File: src/rtl/fifo_pkg.sv
// rtl/fifo_pkg.sv - Gray/binary pointer helpers shared by both sides of the async FIFO.
package fifo_pkg;

    localparam int unsigned GRAY_MAX_W = 32;

    typedef logic [GRAY_MAX_W-1:0] gray_word_t;

    // Pointer carries one extra lap bit so full and empty are distinguishable.
    function automatic int unsigned ptr_width(input int unsigned depth);
        return int'($clog2(depth)) + 1;
    endfunction

    function automatic gray_word_t bin_to_gray(input gray_word_t value);
        return value ^ (value >> 1);
    endfunction

    // Prefix XOR by doubling shifts; upper zero bits do not disturb narrower pointers.
    function automatic gray_word_t gray_to_bin(input gray_word_t value);
        gray_word_t result;
        result = value;
        for (int shift = 1; shift < GRAY_MAX_W; shift = shift * 2) begin
            result = result ^ (result >> shift);
        end
        return result;
    endfunction

endpackage

File: src/rtl/gray_synchroniser.sv
// rtl/gray_synchroniser.sv - Multi-flop synchroniser for a Gray-coded pointer crossing clock domains.
module gray_synchroniser #(
    parameter int WIDTH  = 4,
    parameter int STAGES = 2
) (
    input  logic             clk,
    input  logic             reset,
    input  logic [WIDTH-1:0] gray_in,
    output logic [WIDTH-1:0] gray_out
);

    logic [WIDTH-1:0] stage_q [STAGES];

    always_ff @(posedge clk or negedge reset) begin
        if (!reset) begin
            for (int i = 0; i < STAGES; i++) begin
                stage_q[i] <= '0;
            end
        end else begin
            stage_q[0] <= gray_in;
            for (int i = 1; i < STAGES; i++) begin
                stage_q[i] <= stage_q[i-1];
            end
        end
    end

    assign gray_out = stage_q[STAGES-1];

endmodule

File: src/rtl/fifo_read_port.sv
// rtl/fifo_read_port.sv - Read-domain controller of the async FIFO with registered valid/ready output.
module fifo_read_port
    import fifo_pkg::*;
#(
    parameter int DATA_WIDTH  = 8,
    parameter int DEPTH       = 8,
    parameter int SYNC_STAGES = 2
) (
    input  logic                                  clk,
    input  logic                                  reset,
    input  logic [$clog2(DEPTH):0]                write_pointer_gray,
    output logic [$clog2(DATA_WIDTH*DEPTH)-1:0]   read_address,
    input  logic [DATA_WIDTH-1:0]                 mem_read_data,
    output logic [DATA_WIDTH-1:0]                 data,
    output logic                                  valid,
    input  logic                                  ready,
    output logic [$clog2(DEPTH):0]                read_pointer_gray,
    output logic                                  empty,
    output logic [$clog2(DEPTH):0]                level
);

    localparam int PW    = $clog2(DEPTH);
    localparam int PTR_W = int'(ptr_width(DEPTH));
    localparam int AW    = $clog2(DATA_WIDTH*DEPTH);

    logic [PTR_W-1:0] wgray_sync;
    logic [PTR_W-1:0] wbin;
    logic [PTR_W-1:0] rbin;
    logic [PTR_W-1:0] rbin_next;
    logic             load;

    gray_synchroniser #(
        .WIDTH  (PTR_W),
        .STAGES (SYNC_STAGES)
    ) u_wptr_sync (
        .clk      (clk),
        .reset    (reset),
        .gray_in  (write_pointer_gray),
        .gray_out (wgray_sync)
    );

    assign wbin      = PTR_W'(gray_to_bin(gray_word_t'(wgray_sync)));
    assign rbin_next = rbin + PTR_W'(1);

    // Lap bit takes part in the compare, so a full memory never looks empty.
    assign empty        = (rbin == wbin);
    assign level        = wbin - rbin;
    assign read_address = AW'(rbin[PW-1:0]) * AW'(DATA_WIDTH);

    // Refill the output register whenever it is free or being drained this cycle.
    assign load = !empty && (!valid || ready);

    always_ff @(posedge clk or negedge reset) begin
        if (!reset) begin
            rbin              <= '0;
            read_pointer_gray <= '0;
            data              <= '0;
            valid             <= 1'b0;
        end else if (load) begin
            data              <= mem_read_data;
            valid             <= 1'b1;
            rbin              <= rbin_next;
            read_pointer_gray <= PTR_W'(bin_to_gray(gray_word_t'(rbin_next)));
        end else if (valid && ready) begin
            valid <= 1'b0;
        end
    end

endmodule

File: config.mk
export PLATFORM = asap7
export DESIGN_NAME = fifo_read_port
export DESIGN_NICKNAME = d
export VERILOG_FILES = /design/src/rtl/fifo_pkg.sv /design/src/rtl/gray_synchroniser.sv /design/src/rtl/fifo_read_port.sv
export SDC_FILE = /design/constraint.sdc
export NUM_CORES = 1
export LEC_CHECK = 0
export BUFFER_PORTS_ARGS = -buffer_cell BUFx2_ASAP7_75t_R
export CAP_MARGIN = 15
export CORE_MARGIN = 1
export CORE_UTILIZATION = 30
export CORNER = BC
export CTS_CLUSTER_SIZE = 12
export DETAILED_ROUTE_END_ITERATION = 10
export GPL_ROUTABILITY_DRIVEN = 0
export HOLD_SLACK_MARGIN = 6.0
export SLEW_MARGIN = 20
export SYNTH_ARGS = -nofsm -noshare
export SYNTH_HDL_FRONTEND = slang
export SYNTH_HIERARCHICAL = 1
export SYNTH_MINIMUM_KEEP_SIZE = 0
export SYNTH_SLANG_ARGS = --single-unit
File: constraint.sdc
# times in ps, capacitances in fF
create_clock -name clk -period 275 [get_ports clk]
set_clock_uncertainty 5 [all_clocks]
set_input_delay 27.5 -clock clk [delete_from_list [all_inputs] [get_ports clk]]
set_output_delay 27.5 -clock clk [all_outputs]
set_load 3 [all_outputs]
File: asap7_excerpts/config.mk
# Some lines of asap7/config.mk
# The design's config.mk overrides what is set with ?=.
export DONT_USE_CELLS          = *x1p*_ASAP7* *xp*_ASAP7*
export DONT_USE_CELLS          += SDF* ICG*
export PLACE_DENSITY ?= 0.60
export MIN_ROUTING_LAYER       ?= M2
export MIN_CLK_ROUTING_LAYER   ?= M4
export MAX_ROUTING_LAYER       ?= M7
File: asap7_excerpts/tech.lef
# Some lines of asap7/lef/asap7_tech_1x_201209.lef
LAYER M2
  TYPE ROUTING ;
  DIRECTION HORIZONTAL ;
  WIDTH 0.018 ;
  PITCH 0.045 0.036 ;
END M2
LAYER M3
  TYPE ROUTING ;
  DIRECTION VERTICAL ;
  PITCH 0.036 ;
  WIDTH 0.018 ;
END M3
LAYER M4
  TYPE ROUTING ;
  DIRECTION HORIZONTAL ;
  PITCH 0.048 ;
  WIDTH 0.024 ;
END M4
LAYER M5
  TYPE ROUTING ;
  DIRECTION VERTICAL ;
  PITCH 0.048 ;
  WIDTH 0.024 ;
END M5
LAYER M6
  TYPE ROUTING ;
  DIRECTION HORIZONTAL ;
  PITCH 0.064 ;
  WIDTH 0.032 ;
END M6
LAYER M7
  TYPE ROUTING ;
  DIRECTION VERTICAL ;
  PITCH 0.064 ;
  WIDTH 0.032 ;
  TYPE ROUTING ;
  DIRECTION VERTICAL ;
END M7
# Some lines of asap7/lef/asap7sc7p5t_28_R_1x_220121a.lef
SITE asap7sc7p5t
  CLASS CORE ;
  SIZE 0.054 BY 0.270 ;
END asap7sc7p5t
File: asap7_excerpts/setRC.tcl
# Some lines of asap7/setRC.tcl
# Resistance in kohm and capacitance in fF, per um of wire. Final timing uses extracted values instead.
set_layer_rc -layer M2 -resistance 4.62311E-02 -capacitance 1.84542E-01
set_layer_rc -layer M3 -resistance 3.63251E-02 -capacitance 1.53955E-01
set_layer_rc -layer M4 -resistance 2.03083E-02 -capacitance 1.89434E-01
set_layer_rc -layer M5 -resistance 1.93005E-02 -capacitance 1.71593E-01
set_layer_rc -layer M6 -resistance 1.18619E-02 -capacitance 1.76146E-01
set_layer_rc -layer M7 -resistance 1.25311E-02 -capacitance 1.47030E-01
set_wire_rc -signal -resistance 3.23151E-02 -capacitance 1.73323E-01
set_wire_rc -clock -resistance 5.13971E-02 -capacitance 1.44549E-01
File: asap7_excerpts/cells.lib
/* An excerpt, not the whole library; the values are those that the flow read. It holds, for a
   selection of cell families, the type with the most total area after synthesis of the first run.
   It also covers part of the worst setup path after synthesis of the first run. Some of that path's
   arcs have their delay table, with only the index points near the path's slews and loads. Where
   several tables fit an arc's edges, the slowest sets its delay; tables that set no delay on this
   path are left out. Units and nominal conditions, the same in each file, are given once.
   Everything else is left out. */
/* asap7/lib/NLDM/asap7sc7p5t_AO_RVT_FF_nldm_211120.lib.gz */
library (asap7sc7p5t_AO_RVT_FF_nldm_211120) {
  delay_model : table_lookup;
  capacitive_load_unit (1,ff);
  leakage_power_unit : "1pW";
  time_unit : "1ps";
  voltage_unit : "1V";
  input_threshold_pct_fall : 50;
  input_threshold_pct_rise : 50;
  nom_temperature : 0;
  nom_voltage : 0.77;
  output_threshold_pct_fall : 50;
  output_threshold_pct_rise : 50;
  slew_lower_threshold_pct_fall : 10;
  slew_lower_threshold_pct_rise : 10;
  slew_upper_threshold_pct_fall : 90;
  slew_upper_threshold_pct_rise : 90;
  operating_conditions (PVT_0P77V_0C) {
    process : 1;
    temperature : 0;
    voltage : 0.77;
  }
  cell (AO21x1_ASAP7_75t_R) {
    area : 0.08748;
    leakage_power () {
      value : 82.0151;
    }
    pin (Y) {
      direction : output;
      function : "(A1 * A2) + (B)";
    }
    pin (A1) {
      direction : input;
      capacitance : 0.620008;
      rise_capacitance : 0.620008;
      fall_capacitance : 0.611597;
    }
    pin (A2) {
      direction : input;
      capacitance : 0.634173;
      rise_capacitance : 0.634173;
      fall_capacitance : 0.634001;
    }
    pin (B) {
      direction : input;
      capacitance : 0.634463;
      rise_capacitance : 0.626818;
      fall_capacitance : 0.634463;
    }
  }
}
/* asap7/lib/NLDM/asap7sc7p5t_INVBUF_RVT_FF_nldm_220122.lib.gz */
library (asap7sc7p5t_INVBUF_RVT_FF_nldm_211120) {
  lu_table_template (delay_template_7x7_x1) {
    variable_1 : input_net_transition;
    variable_2 : total_output_net_capacitance;
  }
  cell (BUFx2_ASAP7_75t_R) {
    area : 0.0729;
    pin (Y) {
      direction : output;
      function : "A";
      timing () {
        related_pin : "A";
        timing_sense : positive_unate;
        timing_type : combinational;
        cell_rise (delay_template_7x7_x1) {
          index_1 ("5, 10");
          index_2 ("2.88, 5.76");
          values ( \
            "15.1458, 19.2469", \
            "16.6819, 20.7855" \
          );
        }
      }
    }
    pin (A) {
      direction : input;
      capacitance : 0.577042;
      rise_capacitance : 0.577042;
      fall_capacitance : 0.576706;
    }
  }
  cell (INVx1_ASAP7_75t_R) {
    area : 0.04374;
    leakage_power () {
      value : 32.6162;
    }
    pin (Y) {
      direction : output;
      function : "!A";
    }
    pin (A) {
      direction : input;
      capacitance : 0.683716;
      rise_capacitance : 0.683678;
      fall_capacitance : 0.683716;
    }
  }
  cell (INVx3_ASAP7_75t_R) {
    area : 0.0729;
    pin (Y) {
      direction : output;
      function : "!A";
      timing () {
        related_pin : "A";
        timing_sense : negative_unate;
        timing_type : combinational;
        cell_rise (delay_template_7x7_x1) {
          index_1 ("20, 40");
          index_2 ("1.44, 2.88");
          values ( \
            "7.22276, 9.47072", \
            "9.57215, 12.661" \
          );
        }
      }
    }
    pin (A) {
      direction : input;
      capacitance : 1.95945;
      rise_capacitance : 1.95867;
      fall_capacitance : 1.95945;
    }
  }
}
/* asap7/lib/NLDM/asap7sc7p5t_SIMPLE_RVT_FF_nldm_211120.lib.gz */
library (asap7sc7p5t_SIMPLE_RVT_FF_nldm_250407) {
  lu_table_template (delay_template_7x7) {
    variable_1 : input_net_transition;
    variable_2 : total_output_net_capacitance;
  }
  cell (FAx1_ASAP7_75t_R) {
    area : 0.20412;
    pin (CON) {
      direction : output;
      function : "(!A * !B) + (!A * !CI) + (!B * !CI)";
      timing () {
        related_pin : "B";
        timing_sense : negative_unate;
        timing_type : combinational;
        when : "(!A * CI)";
        cell_rise (delay_template_7x7) {
          index_1 ("10, 20");
          index_2 ("0.72, 1.44");
          values ( \
            "16.3148, 20.2073", \
            "19.2649, 23.1567" \
          );
        }
      }
    }
    pin (SN) {
      direction : output;
      function : "(A * B * !CI) + (A * !B * CI) + (!A * B * CI) + (!A * !B * !CI)";
    }
    pin (A) {
      direction : input;
      capacitance : 2.04328;
      rise_capacitance : 2.04328;
      fall_capacitance : 2.0414;
    }
    pin (B) {
      direction : input;
      capacitance : 2.24198;
      rise_capacitance : 2.23871;
      fall_capacitance : 2.24198;
    }
    pin (CI) {
      direction : input;
      capacitance : 1.65129;
      rise_capacitance : 1.64904;
      fall_capacitance : 1.65129;
    }
  }
  cell (NAND2x1_ASAP7_75t_R) {
    area : 0.08748;
    pin (Y) {
      direction : output;
      function : "(!A) + (!B)";
      timing () {
        related_pin : "B";
        timing_sense : negative_unate;
        timing_type : combinational;
        cell_fall (delay_template_7x7) {
          index_1 ("20, 40");
          index_2 ("1.44, 2.88");
          values ( \
            "9.95867, 13.8238", \
            "12.2779, 17.3905" \
          );
        }
      }
    }
    pin (A) {
      direction : input;
      capacitance : 1.07898;
      rise_capacitance : 1.07898;
      fall_capacitance : 1.04531;
    }
    pin (B) {
      direction : input;
      capacitance : 1.08055;
      rise_capacitance : 1.07894;
      fall_capacitance : 1.08055;
    }
  }
  cell (XNOR2x2_ASAP7_75t_R) {
    area : 0.16038;
    cell_leakage_power : 154.365;
    leakage_power () {
      value : 154.365;
    }
    pin (Y) {
      direction : output;
      function : "(A * B) + (!A * !B)";
      timing () {
        related_pin : "B";
        timing_sense : non_unate;
        timing_type : combinational;
        cell_rise (delay_template_7x7) {
          index_1 ("20, 40");
          index_2 ("1.44, 2.88");
          values ( \
            "24.3823, 26.647", \
            "27.984, 30.251" \
          );
        }
      }
      timing () {
        related_pin : "B";
        timing_sense : negative_unate;
        timing_type : combinational;
        when : "!A";
        cell_fall (delay_template_7x7) {
          index_1 ("5, 10");
          index_2 ("1.44, 2.88, 5.76");
          values ( \
            "24.56, 27.1547, 31.4057", \
            "25.7601, 28.3497, 32.6001" \
          );
        }
      }
    }
    pin (A) {
      direction : input;
      capacitance : 1.08224;
      rise_capacitance : 1.07583;
      fall_capacitance : 1.08224;
    }
    pin (B) {
      direction : input;
      capacitance : 1.01434;
      rise_capacitance : 1.01434;
      fall_capacitance : 0.918217;
    }
  }
}
/* asap7/lib/NLDM/asap7sc7p5t_SEQ_RVT_FF_nldm_220123.lib */
library (asap7sc7p5t_SEQ_RVT_FF_nldm_220123) {
  lu_table_template (delay_template_7x7) {
    variable_1 : input_net_transition;
    variable_2 : total_output_net_capacitance;
  }
  cell (DFFASRHQNx1_ASAP7_75t_R) {
    area : 0.37908;
    leakage_power () {
      value : 190.671;
    }
    pin (QN) {
      direction : output;
      function : "IQN";
      timing () {
        related_pin : "CLK";
        timing_sense : non_unate;
        timing_type : rising_edge;
        cell_fall (delay_template_7x7) {
          index_1 ("5, 10, 20");
          index_2 ("0.72, 1.44, 2.88, 5.76");
          values ( \
            "36.5224, 40.4407, 46.7566, 56.3899", \
            "38.0546, 41.9779, 48.2945, 57.9249", \
            "40.8568, 44.7739, 51.0991, 60.73" \
          );
        }
      }
    }
    pin (CLK) {
      direction : input;
      capacitance : 0.503152;
      rise_capacitance : 0.503152;
      fall_capacitance : 0.502958;
    }
    pin (D) {
      direction : input;
      capacitance : 0.623429;
      rise_capacitance : 0.623429;
      fall_capacitance : 0.620511;
    }
    pin (RESETN) {
      direction : input;
      capacitance : 0.802909;
      rise_capacitance : 0.802909;
      fall_capacitance : 0.800303;
    }
    pin (SETN) {
      direction : input;
      capacitance : 1.16446;
      rise_capacitance : 1.16211;
      fall_capacitance : 1.16446;
    }
    ff (IQN,IQNN) {
      clear : "!SETN";
      clocked_on : "CLK";
      next_state : "!D";
      preset : "!RESETN";
    }
  }
}
Use of the excerpt's cells after synthesis of the first run --
Instances and area:
- DFFASRHQNx1 | count 24, area 9.098 µm²
- XNOR2x2 | count 10, area 1.604 µm²
- AO21x1 | count 11, area 0.962 µm²
- INVx1 | count 19, area 0.831 µm²
- BUFx2 | count 11, area 0.802 µm²
- INVx3 | count 8, area 0.583 µm²
- NAND2x1 | count 4, area 0.350 µm²
- FAx1 | count 1, area 0.204 µm²
- types not in the excerpt (22) | count 48, area 5.030 µm²
- all cells | count 136, area 19.464 µm²

Cell delays on the worst setup path before layout of the first run --
Ideal clock, no wire load.
Launch: path type flip-flop to output port, launch clock arrival 0.0 ps
Arcs:
- DFFASRHQNx1 | arc CLK->QN, edge in and out rise->fall, input slew 0.0 ps, output load 1.96 fF, cell delay 41.2 ps
- INVx3 | arc A->Y, edge in and out fall->rise, input slew 21.9 ps, output load 0.58 fF, cell delay 6.0 ps
- BUFx2 | arc A->Y, edge in and out rise->rise, input slew 6.7 ps, output load 4.54 fF, cell delay 18.0 ps
- XNOR2x1 | arc A->Y, edge in and out rise->rise, input slew 16.5 ps, output load 4.93 fF, cell delay 24.3 ps
- XNOR2x1 | arc A->Y, edge in and out rise->rise, input slew 34.6 ps, output load 3.39 fF, cell delay 25.7 ps
- NAND2x1 | arc B->Y, edge in and out rise->fall, input slew 30.6 ps, output load 2.24 fF, cell delay 13.7 ps
- FAx1 | arc B->CON, edge in and out fall->rise, input slew 18.1 ps, output load 1.01 fF, cell delay 20.3 ps
- XNOR2x2 | arc B->Y, edge in and out rise->rise, input slew 29.7 ps, output load 1.01 fF, cell delay 25.5 ps
- XNOR2x2 | arc B->Y, edge in and out rise->fall, input slew 8.1 ps, output load 3.00 fF, cell delay 28.1 ps
At the end point: arrival 202.8 ps, data required time 242.5 ps, slack 39.7 ps

==> summary.txt, run 1 <==
fin. max-slew vios -> 0
Inst Count DP -> 241
Reg power frac -> 0.288
Logic pwr share -> 0.611
path depth of the worst reg2reg path -> 8
Final min period -> 269 ps
Core Util, Final -> 0.418
Post-Syn Instances -> 136
total core area -> 62.6 um2
Nets -> 230
Reg area -> 9.10 um2
worst slew pin tran -> 63.8 ps
DRC violation count after routing -> 0
most frequent cells in the layout -> BUFx2 (60), DFFASRHQNx1 (24), TIEHIx1 (24), INVx1 (19), AO21x1 (11)
final setup fails -> 0
post-DR wirelength/cell -> 1.26 um
Layout area overhead -> 34.4%
slew margin rel. -> 0.801
site row count -> 29
TritonRoute pass-1 iters -> 3
pwr dens -> 26600 mW/mm2
RR Startpoint -> u_wptr_sync/gray_out[1]
M3 wire len -> 153 um
simple-gate share of the synthesized area -> 0.125
worst skew pair latency -> 36 ps
# H-tree levels -> 1
Min-Delay Path Class -> in2reg
Layout fillers -> 349
Clock transition at path regs -> 29 ps
IO Port Bufs -> 35
gr usage total -> 0.0436
Distinct cells, synth -> 30
largest family of logic cells by synthesized area -> compound AO/OA/AOI/OAI gates
Via density -> 4.84
CTS Sinks -> 24
CTS tree -> done
share of cells above drive strength 1 -> 0.474
hold path startpoint -> mem_read_data[6]
crit path DAT -> 236 ps
Iter 0 DRT Violations -> 15
Post-synth top flop -> DFFASRHQNx1
Initial Util -> 0.311
wire length on M4 -> 35 um
RSZ-0062 raised after global routing -> yes
most area-hungry cell type in the Yosys netlist -> DFFASRHQNx1
DIE HEIGHT -> 10.1 um
Yosys reg bits -> 24
sequential area share after synthesis -> 0.467
Final period util -> 0.977
# diodes -> 0
Clk network pwr share -> 0.101
dpl hpwl -> 249 um
WL final -> 341 um
CP Data Required Time -> 243 ps
reg2reg setup slack -> 38 ps
Root Buffer Master -> BUFx2
DRT antenna net count -> 0
Die ar. -> 101 um2
dominant cells by area after synthesis -> DFFASRHQNx1 (47%), XNOR2x2 (8.2%), AO21x1 (4.9%), INVx1 (4.3%), BUFx2 (4.1%)
syn_area_per_cell -> 0.143 um2
vias in the first global route -> 1306
Crit. Startpoint -> u_wptr_sync/gray_out[3]
Fmax -> 3720 MHz
clk buf depth -> 2
leakage -> 12.7 nW
largest net degree at the start of global routing -> 20
commonest non-fill, non-tap cell in the layout -> BUFx2
worst reg2reg endpoint -> read_pointer_gray[2]
total grt overflow -> 0
Min-Delay Endpoint -> data[6]
Die X-Extent -> 10.1 um
Post-Syn Area -> 19.5 um2
Int Power -> 0.423 mW
WHS Path Cells -> 3
NetSw -> 0.274 mW
maximum vdd drop -> 5240 uV
XOR/XNOR Fraction of Synth Area -> 0.118
sum of routed wire segments on M2 -> 134 um
Yosys warnings -> 33
CP endpoint kind -> output pin
area of the multi-input gates -> 7.61 um2
switching portion of total power -> 0.393
Worst Setup Path Type -> reg2out
post-route insts no fill -> 271
outcome -> complete, no violations
Critical Path Fanout Max -> 5
CP startpoint kind -> flip-flop
vias -> 1311
global-route wire length before repair -> 557 um
compound-gate portion of the synthesized area -> 0.138
FFs w/ async S/R, synth -> 1.00
final hold vios -> 0
io pins -> 39
CTS Buf Count -> 3
area share of the largest cell type after synthesis -> 0.467
adder-cell area share of the yosys netlist -> 0.0105
max_cap viols -> 0
[worst max-delay path, stage by stage, from the launching register on]
cell and delay [ps]:
DFFASRHQNx1 49, INVx3 11, XNOR2x1 22, XNOR2x1 24, NAND2x1 16, FAx1 16, XNOR2x2 24, XNOR2x2 25
BUFx6f 13
[power by group through the flow]
stage / registers, mW / clock network [mW] / logic [mW]
after floorplan: 0.198 / 0 / 0.335
after global placement: 0.205 / 0 / 0.411
after detailed placement: 0.205 / 0 / 0.412
after CTS: 0.201 / 0.0724 / 0.422
after global routing: 0.203 / 0.0757 / 0.445
final: 0.201 / 0.0702 / 0.426
[how the worst max path moves through the flow]
stage / endpoint / slack (ps) / cells past startpoint
final: level[2] / 6 / 8
after global routing: level[2] / -2 / 8
after CTS: level[2] / 2 / 8
after detailed placement: level[2] / 35 / 8
after global placement: read_pointer_gray[1] / 36 / 7
after floorplan: level[2] / 40 / 8
[final cells by class]
cell class | instances | share of cell area
Sequential cell | 24 | 0.348
Multi-Input combinational cell | 67 | 0.291
Timing Repair Buffer | 62 | 0.178
Tap cell | 58 | 0.0647
Inverter | 29 | 0.0585
Tie cell | 27 | 0.0452
Clock buffer | 4 | 0.0151
[per-layer routing]
metal / GRT usage / up-vias / part of all wire
M6: 0 / 0 / 0
M7: 0 / - / 0
M4: 0.0212 / 20 / 0.10
M5: 0.0183 / 0 / 0.050
M2: 0.0930 / 694 / 0.39
M1: - / 532 / -
M3: 0.0817 / 65 / 0.45
[stage by stage]
stage | total power, mW | hold slack, ps | setup TNS (ps) | setup slack, ps | area, um2
global route | 0.723 | 7.24 | -2.37 | -2.37 | 26.2
detailed placement | 0.617 | 23.6 | 0 | 35.3 | 23.8
CTS | 0.695 | 8.47 | 0 | 2.41 | 26.1
finish | 0.697 | 9.65 | 0 | 6.46 | 26.2
floorplan | 0.533 | 5.60 | 0 | 39.7 | 20.5
global placement | 0.616 | 23.6 | 0 | 36.0 | 23.8
[what timing repair did]
item | CTS | global route
hold buffers | 23 | 0
pin swaps | 4 | 0
setup endpoints to repair | 1 | 1
setup buffers | 3 | 0
endpoints found under the hold margin | 36 | 0
gates resized for setup | 0 | 2
[synthesized netlist by cell type, types with 3 or more instances]
cell and instances:
BUFx2 11, XNOR2x2 10, INVx3 8, AO21x2 5
NAND2x1 4, AND3x1 8, INVx1 19, OR3x1 4
AO21x1 11, DFFASRHQNx1 24, OA21x2 4, XNOR2x1 3
[logic make-up (layout without fill, tap and decap cells)]
logic type | count (synthesis) | in the layout
compound gates | 26 | 26
xor+xnor | 14 | 14
fa+ha+maj | 1 | 1
buf+inv | 42 | 95
flops | 24 | 24
other cells | 3 | 27
simple gates | 26 | 26
[sequential cells by signal (all words and copies together) (netlist names)]
| signal | count |
|---|---|
| valid | 1 |
| u_wptr_sync/gray_out | 4 |
| data | 8 |
| read_pointer_gray | 4 |
| u_wptr_sync/stage_q | 4 |
| rbin | 3 |
No activity file was read; power rests on OpenSTA's default activity.
==> run 2: changes to the inputs <==
clock period = 319 ps   (was 275 ps; I/O delays follow)
==> summary.txt, run 2 (synthesis gave the netlist of run 1 again) <==
outcome -> complete, no violations
Die X-Extent -> 10.1 um
setup tns final -> 0 ps
final setup fails -> 0
GRT busiest layer -> M2
Min-Delay Path Class -> in2reg
reg2reg setup slack -> 73 ps
CP top delay family -> XOR/XNOR gates
CP startpoint kind -> flip-flop
Die ar. -> 101 um2
post-CTS setup buffer count -> 0
gr usage total -> 0.0402
Clock transition at path regs -> 28 ps
WHS Path Cells -> 3
commonest non-fill, non-tap cell in the layout -> BUFx2
vias in the first global route -> 1225
NetSw -> 0.233 mW
CP endpoint kind -> output pin
# diodes -> 0
area of the multi-input gates -> 7.61 um2
worst slew pin tran -> 77.6 ps
DRT antenna net count -> 0
share of cells above drive strength 1 -> 0.426
max_cap viols -> 0
Logic pwr share -> 0.605
M2 GRT Util -> 0.0843
post-DR wirelength/cell -> 1.29 um
switching portion of total power -> 0.408
maximum vdd drop -> 3860 uV
vias -> 1233
leakage -> 11.7 nW
fin. max-slew vios -> 0
CTS Sinks -> 24
clk buf depth -> 2
M4 usage -> 0.0212
global-route wire length before repair -> 515 um
Int Power -> 0.337 mW
Fmax -> 3470 MHz
dpl hpwl -> 254 um
Layout fillers -> 342
IO Port Bufs -> 35
worst skew pair latency -> 36 ps
Final min period -> 288 ps
total grt overflow -> 0
Slowest cell on crit path -> DFFASRHQNx1
slew margin rel. -> 0.757
Via density -> 4.87
Worst Setup Path Type -> reg2out
worst path bufs/invs -> 2
Root Buffer Master -> BUFx2
crit path DAT -> 251 ps
worst reg2reg endpoint -> read_pointer_gray[2]
largest net degree at the start of global routing -> 25
CP Cell Sequence -> INVx3 -> XNOR2x1 -> XNOR2x1 -> NAND2x1 -> FAx1 -> XNOR2x2 -> XNOR2x2 -> BUFx2
CTS tree -> done
Initial Util -> 0.311
Min-Delay Endpoint -> data[1]
WL final -> 327 um
path depth of the worst reg2reg path -> 6
Nets -> 213
Inst Count DP -> 240
Reg power frac -> 0.317
Layout area overhead -> 26.4%
Final period util -> 0.904
CTS Buf Count -> 3
DRC violation count after routing -> 0
cell area after layout -> 24.6 um2
Core Util, Final -> 0.393
final hold vios -> 0
io pins -> 39
Reg area -> 9.10 um2
# H-tree levels -> 1
most frequent cells in the layout -> BUFx2 (48), DFFASRHQNx1 (24), TIEHIx1 (24), INVx1 (19), AO21x1 (11)
largest reg by FF count -> data
TritonRoute pass-1 iters -> 2
DIE HEIGHT -> 10.1 um
hold path startpoint -> mem_read_data[1]
post-route insts no fill -> 253
total core area -> 62.6 um2
max reg flops -> 8
Clk network pwr share -> 0.078
CP Data Required Time -> 282 ps
placement-stage cell area -> 23.7 um2
M3 Usage GRT -> 0.0757
RR Startpoint -> rbin[1]
Iter 0 DRT Violations -> 33
Critical Path Fanout Max -> 5
CP max stage delay -> 49 ps
RSZ-0062 raised after global routing -> no
pwr dens -> 23100 mW/mm2
site row count -> 29
Resized cells post-CTS -> 0
==> run 2: changes by cell type in the layout (fill, tap and decap cells not counted), sizes merged <==
| cell | delta |
|---|---|
| BUF | -18 |
==> run 2: timing repair <==
| item | CTS | global route |
|---|---|---|
| endpoints found under the setup margin | 0 | 0 |
| endpoints found under the hold margin | 29 | 0 |
| hold buffers | 10 | 0 |
==> run 2: metrics by stage <==
| step | total power [mW] | hold slack (ps) | setup WS (ps) |
|---|---|---|---|
| 6_report | 0.569 | 8.18 | 30.8 |
| 5_1_grt | 0.590 | 7.67 | 23.2 |
| 4_1_cts | 0.576 | 8.51 | 29.5 |
| 3_5_place_dp | 0.529 | 28.0 | 72.4 |
| 3_3_place_gp | 0.529 | 28.0 | 72.5 |
| 2_1_floorplan | 0.460 | 10.0 | 79.3 |
==> run 2: how the worst max path moves through the flow <==
| stage | from | end | slack [ps] | cells past startpoint |
|---|---|---|---|---|
| 6_report | u_wptr_sync/gray_out[3] | level[2] | 31 | 8 |
| 5_1_grt | u_wptr_sync/gray_out[3] | level[2] | 23 | 8 |
| 4_1_cts | u_wptr_sync/gray_out[3] | level[2] | 30 | 8 |
| 3_5_place_dp | u_wptr_sync/gray_out[3] | level[2] | 72 | 8 |
| 3_3_place_gp | u_wptr_sync/gray_out[3] | level[2] | 73 | 8 |
| 2_1_floorplan | u_wptr_sync/gray_out[3] | level[2] | 79 | 8 |
==> run 2: routing by layer <==
layer  wire length (um)  part of all wire
M2                  129              0.39
M3                  154              0.47
M4                   30             0.092
M5                   13             0.040
M6                    0                 0
M7                    0                 0
==> run 2: power by group through the flow <==
stage | logic [mW] | registers (mW) | clock network, mW
after floorplan | 0.289 | 0.171 | 0
final | 0.344 | 0.180 | 0.0445
after global placement | 0.345 | 0.184 | 0
after CTS | 0.349 | 0.181 | 0.0456
after detailed placement | 0.345 | 0.184 | 0
after global routing | 0.360 | 0.183 | 0.0478
==> run 2: layout make-up <==
class / instances / share of cell area
sequential: 24 / 0.370
multi-input combinational: 67 / 0.309
timing repair buffer: 45 / 0.133
tap: 58 / 0.0687
inverter: 29 / 0.0622
tie: 27 / 0.0480
clock buffer: 3 / 0.00889
==> run 2: worst min-delay path, stage by stage <==
cell and delay [ps]:
BUFx2 10, AND3x1 10, AO21x1 12
==> run 3: changes to the inputs <==
ABC_AREA = 1   (was not set)
==> summary.txt, run 3 <==
worst path bufs/invs -> 3
top sig layer -> M5
Iter 0 DRT Violations -> 34
largest net degree at the start of global routing -> 25
Root Buffer Master -> BUFx2
most common cell in the netlist -> DFFASRHQNx1
IO Port Bufs -> 35
Final period util -> 0.923
clk buf depth -> 2
Die ar. -> 115 um2
DRC violation count after routing -> 0
Die X-Extent -> 10.7 um
synth cell count leaders -> DFFASRHQNx1 (24), NOR2x2 (23), INVx1 (18)
dpl hpwl -> 277 um
area of the multi-input gates -> 10.8 um2
Via density -> 4.80
# H-tree levels -> 1
Critical Path Fanout Max -> 14
site row count -> 31
Layout area overhead -> 25.6%
syn_area_per_cell -> 0.148 um2
total grt overflow -> 0
Slowest cell on crit path -> DFFASRHQNx1
global-route wire length before repair -> 611 um
post-route insts no fill -> 284
CP Cell Sequence -> INVx3 -> XOR2x2 -> NAND2x1 -> AOI21x1 -> NOR2x2 -> NAND3x2 -> INVx1 -> BUFx2
Post-synth top flop -> DFFASRHQNx1
CTS Buf Count -> 3
vias -> 1362
Yosys warnings -> 33
wire length on M4 -> 37 um
CP top delay family -> simple AND/OR/NAND/NOR gates
outcome -> complete, no violations
max_cap viols -> 0
Inst Count DP -> 264
leakage -> 14.2 nW
Tot Pwr -> 0.660 mW
most frequent cells in the layout -> BUFx2 (55), DFFASRHQNx1 (24), TIEHIx1 (24), NOR2x2 (23), INVx1 (18)
gr usage total -> 0.0417
crit path DAT -> 258 ps
sum of routed wire segments on M2 -> 142 um
Layout fillers -> 375
share of cells above drive strength 1 -> 0.486
vias in the first global route -> 1386
io pins -> 39
Clock transition at path regs -> 30 ps
FFs w/ async S/R, synth -> 1.00
largest reg by FF count -> data
CP Data Required Time -> 282 ps
Nets -> 240
CP endpoint kind -> output pin
final setup fails -> 0
CTS Sinks -> 24
CTS tree -> done
TritonRoute pass-1 iters -> 3
Resized cells post-CTS -> 0
Initial Util -> 0.315
Yosys reg bits -> 24
DIE HEIGHT -> 10.7 um
worst skew pair latency -> 35 ps
post-DR wirelength/cell -> 1.26 um
DRT antenna net count -> 0
sequential area share after synthesis -> 0.400
area share of the largest cell type after synthesis -> 0.400
Worst Setup Path Type -> reg2out
Post-Syn Area -> 22.7 um2
CP startpoint kind -> flip-flop
fin. max-slew vios -> 0
final hold vios -> 0
# diodes -> 0
CP max stage delay -> 49 ps
max reg flops -> 8
M3 wire len -> 162 um
most area-hungry cell type in the Yosys netlist -> DFFASRHQNx1
maximum vdd drop -> 6350 uV
total core area -> 72.3 um2
slew margin rel. -> 0.755
Reg area -> 9.10 um2
worst slew pin tran -> 78.3 ps
RSZ-0062 raised after global routing -> no
Min-Delay Path Class -> in2async
Final min period -> 294 ps
setup tns final -> 0 ps
Distinct cells, synth -> 25
dominant cells by area after synthesis -> DFFASRHQNx1 (40%), NOR2x2 (15%), AOI21x1 (8.7%), XOR2x2 (7.1%), NOR2x1 (4.2%)
pwr dens -> 23100 mW/mm2
Fmax -> 3400 MHz
commonest non-fill, non-tap cell in the layout -> BUFx2
Post-Syn Instances -> 154
WL final -> 358 um
run 3: changes by cell type in the layout (fill, tap and decap cells not counted), moves of 9 or more:
cell and change:
AO21x1 -10, NOR2x2 +23, AOI21x1 +17, XOR2x2 +9
NOR2x1 +9
run 3: routing by layer:
metal	track usage	vias up
M7	0	-
M2	0.0925	725
M4	0.0213	19
M6	0	0
M3	0.0771	70
M5	0.0139	0
M1	-	548
run 3: cell type report:
type                       count  area share
multi-input combinational     86       0.378
sequential                    24       0.318
timing repair buffer          53       0.136
tap                           62      0.0633
inverter                      29      0.0556
tie                           27      0.0413
clock buffer                   3     0.00765
run 3: path summary, 6_finish.rpt:
path	from	to	slack, ps	cells after the start
min	reset	data[2]	9	2
max	u_wptr_sync/gray_out[2]	empty	25	8
min in group clk	write_pointer_gray[0]	u_wptr_sync/stage_q[4]	11	3
min reg2reg	u_wptr_sync/stage_q[5]	u_wptr_sync/gray_out[1]	30	1
max reg2reg	u_wptr_sync/gray_out[2]	rbin[0]	71	9
max in group asynchronous	reset	u_wptr_sync/gray_out[3]	280	2
run 3: what timing repair did:
action,CTS,global route
hold endpoints to repair,36,0
hold buffers,17,0
setup buffers,0,0
run 3: where the power goes:
group          leakage (nW)  switching [mW]  internal [mW]
sequential             2.91          0.0287          0.157
clock                 0.130          0.0334         0.0130
combinational          11.2           0.248          0.180
run 3: cells by family after synthesis:
| family | Yosys count | share of synthesized area |
|---|---|---|
| AND/OR/NAND/NOR | 50 | 0.263 |
| buffers and inverters | 41 | 0.119 |
| flip-flops | 24 | 0.400 |
| AO/OA/AOI/OAI | 22 | 0.112 |
| XOR/XNOR | 13 | 0.0917 |
| other | 3 | 0.00577 |
| adder cells (fa/ha/maj) | 1 | 0.00897 |
run 3: per-stage QoR:
step	setup WS, ps	hold slack [ps]	area, um2	util
after detailed placement	66.9	28.1	27.1	0.375
after floorplan	82.1	10.0	23.8	-
after CTS	23.7	9.49	28.6	0.395
after global placement	68.5	28.1	27.1	0.375
final	24.5	9.21	28.6	0.395
after global routing	14.4	8.51	28.6	0.395
